**src/rtl/microsequencer.sv**
```systemverilog
// microsequencer: next-microstate selection and one-entry return register for the control store
module microsequencer #(
  parameter logic [7:0] RESET_STATE   = 8'd0,
  parameter logic [7:0] ILLEGAL_STATE = 8'd63
) (
  input  logic       clk,
  input  logic       reset,
  input  logic [7:0] enc_state,
  input  logic [2:0] ns_sel,
  input  logic [1:0] cond_sel,
  input  logic [7:0] cr_addr,
  input  logic       moc,
  input  logic       cond_true,
  input  logic       irq,
  output logic [7:0] state,
  output logic [7:0] ret_state,
  output logic       illegal
);
  logic       c;
  logic       trap;
  logic [7:0] inc;
  logic [7:0] next;
  // condition mux, increment path and next-state selection
  always_comb begin
    c    = cond_sel == 2'd0 ? moc : cond_sel == 2'd1 ? cond_true : cond_sel == 2'd2 ? irq : 1'b1;
    inc  = state + 8'd1;
    trap = ns_sel == 3'd2 && enc_state == 8'd0;
    next = ns_sel == 3'd0 ? inc :
           ns_sel == 3'd1 ? cr_addr :
           ns_sel == 3'd2 ? (trap ? ILLEGAL_STATE : enc_state) :
           ns_sel == 3'd3 ? (c ? cr_addr : inc) :
           ns_sel == 3'd4 ? (c ? inc : cr_addr) :
           ns_sel == 3'd5 ? cr_addr :
           ns_sel == 3'd6 ? ret_state : state;
  end
  // microstate, return register and illegal-decode flag
  always_ff @(posedge clk) begin
    if (reset) begin
      state     <= RESET_STATE;
      ret_state <= 8'd0;
      illegal   <= 1'b0;
    end else begin
      state   <= next;
      illegal <= trap;
      if (ns_sel == 3'd5) ret_state <= inc;
    end
  end
endmodule

```
**config.mk**
```make
export PLATFORM = asap7
export DESIGN_NAME = microsequencer
export DESIGN_NICKNAME = d
export VERILOG_FILES = /design/src/rtl/microsequencer.sv
export SDC_FILE = /design/constraint.sdc
export NUM_CORES = 1
export LEC_CHECK = 0
export ABC_AREA = 1
export BUFFER_PORTS_ARGS = -buffer_cell BUFx4_ASAP7_75t_R
export CORE_ASPECT_RATIO = 1.75
export CORE_MARGIN = 2
export CORE_UTILIZATION = 61
export CORNER = WC
export CTS_CLUSTER_SIZE = 20
export DETAILED_ROUTE_END_ITERATION = 8
export GPL_ROUTABILITY_DRIVEN = 0
export PLACE_DENSITY = 0.95
export SYNTH_ARGS = -nofsm -noshare
export SYNTH_HDL_FRONTEND = slang
export SYNTH_SLANG_ARGS = --single-unit
```
**constraint.sdc**
```tcl
# times in ps, capacitances in fF
create_clock -name clk -period 910 [get_ports clk]
set_input_delay 136.5 -clock clk [delete_from_list [all_inputs] [get_ports clk]]
set_output_delay 136.5 -clock clk [all_outputs]
set_load 10 [all_outputs]
```
# Word level (Yosys, flattened, before mapping)
# Index checks and enable logic that the tools add are counted.
dict set report word_totals {
  out_inout_bits 17
  latchBits 0
  mem_count 0
  elab_cells 30
  ramBits 0
  rom_bits 0
  regBits 17
  input_bits 26
}
dict set report op_classes {
  mul 0
  n_reduce_logical 5
  n_mux 13
  shift 0
  bitwise 0
  n_addsub 1
  n_div 0
  n_lt_le_gt_ge 0
  n_eq_ne 8
}
# cell count
set op_table {}
lappend op_table {{$mux W8} 10}
lappend op_table {{$eq A3 B3 Y1 const B} 3}
lappend op_table {{$add A8 B1 Y8 const B} 1}
lappend op_table {{$logic_not A8 Y1} 1}
lappend op_table {{$reduce_bool A7 Y1} 1}
lappend op_table {{$eq A3 B2 Y1 const B} 2}
lappend op_table {{$eq A3 B1 Y1 const B} 1}
lappend op_table {{$logic_not A3 Y1} 1}
lappend op_table {{$mux W1} 3}
lappend op_table {{$eq A2 B1 Y1 const B} 1}
lappend op_table {{$eq A2 B2 Y1 const B} 1}
lappend op_table {{$logic_not A2 Y1} 1}
lappend op_table {{$logic_and A1 B1 Y1} 1}

# Longest topological paths before layout
# Gate-level depths: netlist (run 1).
dict set report depth {
  depth_word 10
  mapped_depth 11
  ltp_nobuf 10
}

# Worst setup path after synthesis (run 1)
# No wires, ideal clock.
dict set report synth_timing {
  kind {register -> register}
  start {register state[1]}
  end {register state[4]}
  path_stages_with_launch 11
  setup_time_ps 29.9
  arrival_time_ps 402.8
  n_path_buf 0
  synth_period_minus_slack_ps 432.7
  slack_ps 477.3
  required_time_ps 880.1
  path_cell_list {DFFHQNx1 -> INVx1 -> NAND2x1 -> OAI21x1 -> NAND2x1 -> NOR2x1 -> NOR2x1 -> NOR2x1 -> AOI21x1 -> OAI21x1 -> AOI21x1}
}
dict set report synth_via {
  elab_chain_cells 7
  word_cells_on_any_way 8
  classes_between {1 x add/sub; 7 x mux}
}
# item line_no
set synth_rtl {}
lappend synth_rtl {{from (decl)} 15} ;# output logic [7:0] state,
lappend synth_rtl {{from (signal assigned)} 43} ;# state <= next;
lappend synth_rtl {{$add A8 B1 Y8 (*)} 26} ;# inc = state + 8'd1;
lappend synth_rtl {{$mux W8 (2 in series)} 32} ;# ns_sel == 3'd4 ? (c ? inc : cr_addr) :
lappend synth_rtl {{$mux W8} 31} ;# ns_sel == 3'd3 ? (c ? cr_addr : inc) :
lappend synth_rtl {{$mux W8} 30} ;# ns_sel == 3'd2 ? (trap ? ILLEGAL_STATE : enc_state) :
lappend synth_rtl {{$mux W8} 29} ;# ns_sel == 3'd1 ? cr_addr :
lappend synth_rtl {{$mux W8 (*)} 28} ;# next = ns_sel == 3'd0 ? inc :
# Every way passes the cells marked *; elsewhere a longest branch is shown, timed or not.
# A chain may end at the register's enable or synchronous reset.

# Worst setup path in the final report (run 1)
dict set report layout_timing {
  start {input port cond_sel[0]}
  end {register state[4]}
}
dict set report layout_via {
  elab_chain_cells 10
  word_cells_on_any_way 13
  classes_between {2 x eq/ne; 10 x mux; 1 x reduce/logical}
}
# item line_no
set layout_rtl {}
lappend layout_rtl {{from (decl)} 10} ;# input logic [1:0] cond_sel,
lappend layout_rtl {{$eq A2 B2 Y1} 25} ;# c = cond_sel == 2'd0 ? moc : cond_sel == 2'd1 ? cond_true : cond_sel == 2'd2 ? irq : 1'b1;
lappend layout_rtl {{$mux W1 (2 in series)} 25}
lappend layout_rtl {{$mux W1 (*)} 25}
lappend layout_rtl {{$mux W8 (2 in series)} 32}
lappend layout_rtl {{$mux W8 (*)} 31}
lappend layout_rtl {{$mux W8 (*)} 30}
lappend layout_rtl {{$mux W8 (*)} 29}
lappend layout_rtl {{$mux W8 (*)} 28}
# Marks and branches as above.

==> metrics.md, run 1 <==
| Metric | Value |
|---|---|
| Initial Utilization | `64.04%` |
| TritonCTS buffer count | `3` |
| Yosys top cell area share | `17.84%` |
| First-pass GRT wire length | `1.007 mm` |
| Fillers | `222` |
| Area of the multi-input gates | `19.60 um2` |
| Most used cell, CP | `NOR2x1` |
| Critical path capture point type | `flip-flop` |
| Max Cap Viol | `0` |
| Top Ports | `43` |
| Iteration-0 DRC Markers | `29` |
| Syn-to-layout area delta | `20.04%` |
| Setup Buffers After CTS | `0` |
| Setup_tns | `0 ps` |
| CP bufs+invs | `2` |
| Crit path setup slack, layout | `434.2 ps` |
| Synthesis Warnings | `1` |
| Die ar. | `117.7 um2` |
| Wirelength per Cell | `1.709 um` |
| Mapped Avg Cell Area | `0.1029 um2` |
| Ranking of synthesized cells by area | `DFFHQNx1 18%, OAI21x1 14%, AOI21x1 11%, NOR2x1 10%, NAND2x1 8.2%` |
| GR Overflow Total | `0` |
| RSZ-0062 raised after global routing | `false` |
| CP arrival | `520 ps` |
| Crit Path Category | `input port to flip-flop` |
| Core area | `43.39 um2` |
| Most common cell in the netlist | `INVx1` |
| Crit-path slowest cell | `AOI22x1` |
| CTS sink cnt | `17` |
| Asr flop ratio synth | `0%` |
| CTS tree | `built` |
| # diodes | `0` |
| Status | `finished, final reports clean` |
| Detailed-route DRC error count | `0` |
| Mapped Nets | `296` |
| Hold-fix buffers, CTS | `0` |
| Num rows | `32` |
| Vias | `2,272` |
| Period utilization | `52.28%` |
| PostCTS Resize Cnt | `0` |
| Sequence of cells on the critical path | `BUFx4 -> INVx2 -> NOR2x1 -> AOI22x1 -> NOR2x1 -> NOR2x1 -> NOR2x1 -> AOI21x1 -> OAI21x1 -> AOI21x1` |
| CP delay by family, top | `compound AO/OA/AOI/OAI gates` |
| CTS root buffer | `BUFx2` |
| Pin count of the biggest net entering global routing | `20` |
| Fin. Hold Viols | `0` |
| Storage cell area | `4.957 um2` |
| Die Y-Extent | `12.93 um` |
| Utilization after layout | `76.88%` |
| Clock skew | `7.194 ps` |
| DP HPWL | `537.6 um` |
| First-pass DRT Iterations | `4` |
| GR Util All Layers | `6.607%` |
| Post-synthesis sequential area ratio | `17.84%` |
| Routed Antenna Nets | `0` |
| Post-Route WL | `634 um` |
| PwrDens | `1671 nW/um2` |
| Clk slew on worst S/H paths | `47 ps` |
| Peak supply drop | `0.8809 mV` |
| Top_reg_cell synth | `DFFHQNx1` |
| Minimum clock period | `475.8 ps` |
| Maximum clock insertion buffer count | `2` |
| Nets | `334` |
| Worst-skew pair later-pin latency | `68 ps` |
| Share of cells above drive strength 1 | `30.29%` |
| Reg-to-reg setup timing slack | `479 ps` |
| Slew HR | `13.91%` |
| Cells after Synth | `270` |
| Seq cells post-synth | `17` |
| Htree depth | `1` |
| Leakage | `0.4319 uW` |
| Die width | `9.102 um` |
| Crit path largest cell delay | `132 ps` |
| Pre-CTS setup slack | `362.7 ps` |
| Syn Std Cell Area | `27.79 um2` |
| Worst setup SP type | `input port` |
| Vias in the first global route | `2,209` |
| Routed vias/inst | `6.124` |
| Worst hold path type | `flip-flop to flip-flop` |
| Slew @ Worst Pin | `275.5 ps` |
| Library cells used by synthesis | `23` |
| Final setup fails | `0` |
| Worst-path fanout max | `19` |
| Synth cell count leaders | `42 x INVx1, 33 x NOR2x1, 33 x OAI21x1` |
| Fmax | `2.102 GHz` |
| Area leader, netlist | `DFFHQNx1` |
| Final slew viol count | `0` |
| I/O Buffers | `42` |
| Worst EP required | `954 ps` |
## path summary, 6_finish.rpt
check              startpoint       end  cells past startpoint
hold / removal       state[6]  state[6]                      2
setup / recovery  cond_sel[0]  state[4]                     10
hold reg to reg      state[6]  state[6]                      2
setup reg to reg     state[0]  state[4]                     10
## flip-flops by register name, summed over array words and instances, names as in the netlist
name	count
illegal	1
state	8
ret_state	8
## power breakdown
part / switching [uW] / internal (uW) / total [uW]
clock: 5.74 / 3.49 / 9.23
sequential: 0.917 / 18.7 / 19.6
combinational: 16.4 / 10.1 / 26.9
## worst min-delay path, delay by kind of cell, from the launching register on
kind	cells	cell delay, ps
flops	1	82
compound gates	2	44
## cell type report
type	count	area share, %
multi-input combinational	193	58.74
clock buffer	4	0.8741
inverter	51	7.080
tap	64	5.594
timing repair buffer	42	12.85
sequential	17	14.86
## per-layer routing
layer | GRT usage [%] | share of wire, % | routed length, um
M6 | 0 | 0 | 0
M4 | 2.326 | 10 | 65
M5 | 1.918 | 4.1 | 26
M7 | 0 | 0 | 0
M2 | 11.54 | 29 | 182
M3 | 15.64 | 57 | 359
## through the flow
stage	hold WS (ps)	power [uW]	instance area, um2	cells
final	97.64	55.75	33.36	371
after global routing	100.9	57.32	33.36	371
after CTS	97.61	55.73	33.36	371
after global placement	97.33	46.90	33.07	367
after floorplan	95.23	41.09	27.79	270
after detailed placement	97.34	47.16	33.07	367
## cell usage in the layout (no fill, tap or decap)
cell and count:
INVx1 42, NOR2x1 33, AOI22x1 1, BUFx4 42, OA21x2 15, NAND2x1 26
AND2x2 13, AOI21x1 27, NAND3x1 2, OR3x2 1, AO21x1 21, BUFx2 4
DFFHQNx1 17, NAND2x2 2, OR3x1 2, OR2x2 1, NOR2x2 2, OAI21x1 33
XOR2x2 4, INVx2 9, AND3x1 10
## kinds of logic (layout without fill, tap and decap cells)
group | count (synthesis) | after routing | synth area share [%]
buffers and inverters | 60 | 97 | 11.65
DFF | 17 | 17 | 17.84
and+or+nand+nor | 92 | 92 | 30.38
xor gates and xnor gates | 4 | 4 | 2.308
AOI/OAI and AO/OA | 97 | 97 | 37.83
Note: power is estimated with default switching activity, not from simulation.
==> run 2, diff against run 1 <==
==> config.mk (replaced) <==
export PLATFORM = asap7
export DESIGN_NAME = microsequencer
export DESIGN_NICKNAME = d
export VERILOG_FILES = /design/src/rtl/microsequencer.sv
export SDC_FILE = /design/constraint.sdc
export NUM_CORES = 1
export LEC_CHECK = 0
export ABC_AREA = 0
export BUFFER_PORTS_ARGS = -buffer_cell BUFx4_ASAP7_75t_R
export CORE_ASPECT_RATIO = 1.75
export CORE_MARGIN = 2
export CORE_UTILIZATION = 50
export CORNER = WC
export CTS_CLUSTER_SIZE = 20
export DETAILED_ROUTE_END_ITERATION = 8
export GPL_ROUTABILITY_DRIVEN = 0
export PLACE_DENSITY = 0.85
export SYNTH_ARGS = -nofsm -noshare
export SYNTH_HDL_FRONTEND = slang
export SYNTH_SLANG_ARGS = --single-unit
==> constraint.sdc (replaced) <==
# times in ps, capacitances in fF
create_clock -name clk -period 420 [get_ports clk]
set_input_delay 63 -clock clk [delete_from_list [all_inputs] [get_ports clk]]
set_output_delay 63 -clock clk [all_outputs]
set_load 10 [all_outputs]
==> metrics.md, run 2 <==
| Metric | Value |
|---|---|
| Mapped Avg Cell Area | `0.1137 um2 (+10%)` |
| Area of the multi-input gates | `17.54 um2 (-10%)` |
| Fillers | `298 (+34%)` |
| Die Y-Extent | `13.46 um (+4.1%)` |
| Crit Path Category | `flip-flop to flip-flop` |
| Iteration-0 DRC Markers | `70 (+140%)` |
| Routed vias/inst | `6.794 (+11%)` |
| Combinational Power Share | `47.7% (-0.5 points)` |
| Critical path capture point type | `flip-flop` |
| Cells after Synth | `225 (-17%)` |
| CP arrival | `478 ps (-42 ps)` |
| Worst-skew pair later-pin latency | `68 ps (about the same)` |
| Hold path start | `reset` |
| Syn Std Cell Area | `25.59 um2 (-7.9%)` |
| Period utilization | `97.76%` |
| Reg2reg start | `state[0]` |
| Library cells used by synthesis | `38 (+65%)` |
| Reg-to-reg setup timing slack | `9 ps (-470 ps)` |
| Post-Route WL | `674 um (+6.3%)` |
| Hold-fix buffers, CTS | `0 (unchanged)` |
| Core area | `49.08 um2 (+13%)` |
| Area leader, netlist | `DFFHQNx1` |
| Pre-CTS setup slack | `1.598 ps (-361.1 ps)` |
| Hold Path Sink | `state[4]` |
| CP delay by family, top | `compound AO/OA/AOI/OAI gates` |
| CP bufs+invs | `1 (-1)` |
| Die ar. | `126.6 um2 (+7.6%)` |
| Clock power share | `19.8% (+3.2 points)` |
| Yosys top cell area share | `19.37% (+1.5 points)` |
| Setup_tns | `0 ps (unchanged)` |
| CTS root buffer | `BUFx2` |
| Top Ports | `43 (unchanged)` |
| Commonest non-fill, non-tap cell in the layout | `BUFx4` |
| Synth cell count leaders | `27 x INVx1, 22 x AO21x1, 18 x OA211x2` |
| CTS sink cnt | `17 (unchanged)` |
| Hold Crit Depth | `2 (unchanged)` |
| Leakage | `0.4129 uW (-4.4%)` |
| GR Overflow Total | `0 (unchanged)` |
| TritonCTS buffer count | `3 (unchanged)` |
| Sw Pwr | `49.21 uW (+110%)` |
| Detailed-route DRC error count | `0 (unchanged)` |
| Worst-path fanout max | `9 (-10)` |
| Initial Utilization | `52.14% (-12 points)` |
| Worst hold path type | `input port to flip-flop` |
| Slew @ Worst Pin | `202.7 ps (-72.83 ps)` |
| Crit-path slowest cell | `DFFHQNx1` |
| Sequence of cells on the critical path | `BUFx3 -> OR3x1 -> XNOR2x2 -> AO21x1 -> AO21x1 -> OA211x2 -> OA211x2` |
| CTS tree | `built` |
| Pin count of the biggest net entering global routing | `16 (-20%)` |
| Worst setup SP type | `flip-flop` |
| Vias in the first global route | `2,205 (-0.18%)` |
| Post-synthesis sequential area ratio | `19.37% (+1.5 points)` |
| GR Util All Layers | `6.362% (-0.24 points)` |
| First-pass DRT Iterations | `3 (-1)` |
| RSZ-0062 raised after global routing | `false` |
| Peak supply drop | `2.362 mV (+170%)` |
| Cell internal pwr | `84.05 uW (+160%)` |
| Design Power | `133.7 uW (+140%)` |
| Routed Antenna Nets | `0 (unchanged)` |
| Clock skew | `5.397 ps (-1.798 ps)` |
| Worst EP required | `487 ps (-467 ps)` |
| Status | `finished, final reports clean` |
| Most frequent cells in the layout | `42 x BUFx4, 26 x INVx1, 22 x AO21x1` |
| Final slew viol count | `0 (unchanged)` |
| Fmax | `2.435 GHz` |
| Crit path setup slack, layout | `9.393 ps (-424.8 ps)` |
| Sw Share | `36.81% (-4.5 points)` |
| Die width | `9.407 um (+3.4%)` |
| Hold slack | `17.05 ps (-80.59 ps)` |
| Sequential Power Share | `32.6% (-2.6 points)` |
| Max Cap Viol | `0 (unchanged)` |
| Clk slew on worst S/H paths | `52 ps (+5 ps)` |
| Final setup fails | `0 (unchanged)` |
| # diodes | `0 (unchanged)` |
| Most common cell in the netlist | `INVx1` |
| Storage cell area | `4.957 um2 (unchanged)` |
| Crit path largest cell delay | `90 ps (-42 ps)` |
| DP HPWL | `572.3 um (+6.5%)` |
| Htree depth | `1 (unchanged)` |
| Num rows | `34 (+6.3%)` |
| Share of cells above drive strength 1 | `48.90% (+19 points)` |
| First-pass GRT wire length | `1.057 mm (+5.0%)` |
| Asr flop ratio synth | `0% (unchanged)` |
| Worst Setup SP | `state[0]` |
| Seq cells post-synth | `17 (unchanged)` |
| Minimum clock period | `410.6 ps` |
| Slew HR | `36.66% (+23 points)` |
| Nets | `299 (-10%)` |
| Vias | `2,310 (+1.7%)` |
| Syn-to-layout area delta | `25.98%` |
| Top_reg_cell synth | `DFFHQNx1` |
| Wirelength per Cell | `1.982 um (+16%)` |
| Mapped Nets | `251 (-15%)` |
| Ranking of synthesized cells by area | `DFFHQNx1 19%, OA211x2 8.2%, AO21x1 7.5%, OA21x2 5.6%, NAND2x1 4.8%` |
| Fin. Hold Viols | `0 (unchanged)` |
| I/O Buffers | `42 (unchanged)` |
| Worst R2R Path Depth | `7 (-3)` |
| PwrDens | `4146 nW/um2 (+150%)` |
| R2r endpoint | `state[3]` |
| Top flop regs | `ret_state (8), state (8), illegal (1)` |
| Synthesis Warnings | `1 (unchanged)` |
| Maximum clock insertion buffer count | `2 (unchanged)` |
## run 2: cell count changes in the layout (fill, tap and decap cells not counted), sizes merged, moves of 9 or more
cell   previous run  this run
BUF              46        67
NOR2             35         2
AOI21            27         6
OAI21            33         4
OR4               0         9
OA211             0        18
NAND2            28        15
INV              51        29
## run 2: per-stage QoR
stage	utilization [%]	std cells	area [um2]
floorplan	-	225	25.60
global placement	64.56	335	31.68
detailed placement	64.56	335	31.68
CTS	65.42	339	32.11
global route	65.69	340	32.24
finish	65.69	340	32.24
## run 2: worst max path at each step
stage                     to  cells after the start
floorplan           state[6]                      7
global placement    state[6]                      8
detailed placement  state[6]                      8
CTS                 state[6]                      6
global route        state[7]                      6
finish              state[3]                      7
## run 2: worst reg2reg max path, delay by kind of cell (launching register included)
family,cells,stage delay [ps]
compound gates,4,170
simple gates,1,53
buf+inv,1,47
xor+xnor,1,49
flops,1,90
## run 2: layout make-up
type                    count  share of cell area, %
multi-input cells         159                  54.41
repair buffers             63                  18.59
flip-flops and latches     17                  15.38
well taps                  68                  6.151
inverters                  29                  4.161
clock buffers               4                  1.312
## run 2: layer usage
metal	GRT usage, %	vias to the layer above	wire (um)
M1	-	900	-
M2	11.09	1204	207
M3	15.03	171	369
M4	1.381	35	59
M5	2.798	0	38
M6	0	0	0
M7	0	-	0
## run 2: cells by family after synthesis
kind of cell    synth area share (%)
compound gates                 40.17
xor+xnor                       3.818
buf+inv                        12.31
flops                          19.37
simple gates                   24.33
## run 2: repair_timing
item | CTS | global route
endpoints found under the setup margin | 0 | 3
gates resized for setup | 0 | 1
setup buffers | 0 | 1
## run 2: power groups by stage
stage | clock (uW) | combinational [uW] | sequential (uW)
after detailed placement | 0 | 62.8 | 45.2
after CTS | 26.2 | 63.0 | 43.6
after global routing | 27.0 | 65.9 | 43.8
final | 26.4 | 63.7 | 43.5
after global placement | 0 | 62.5 | 45.1
after floorplan | 0 | 47.0 | 45.6
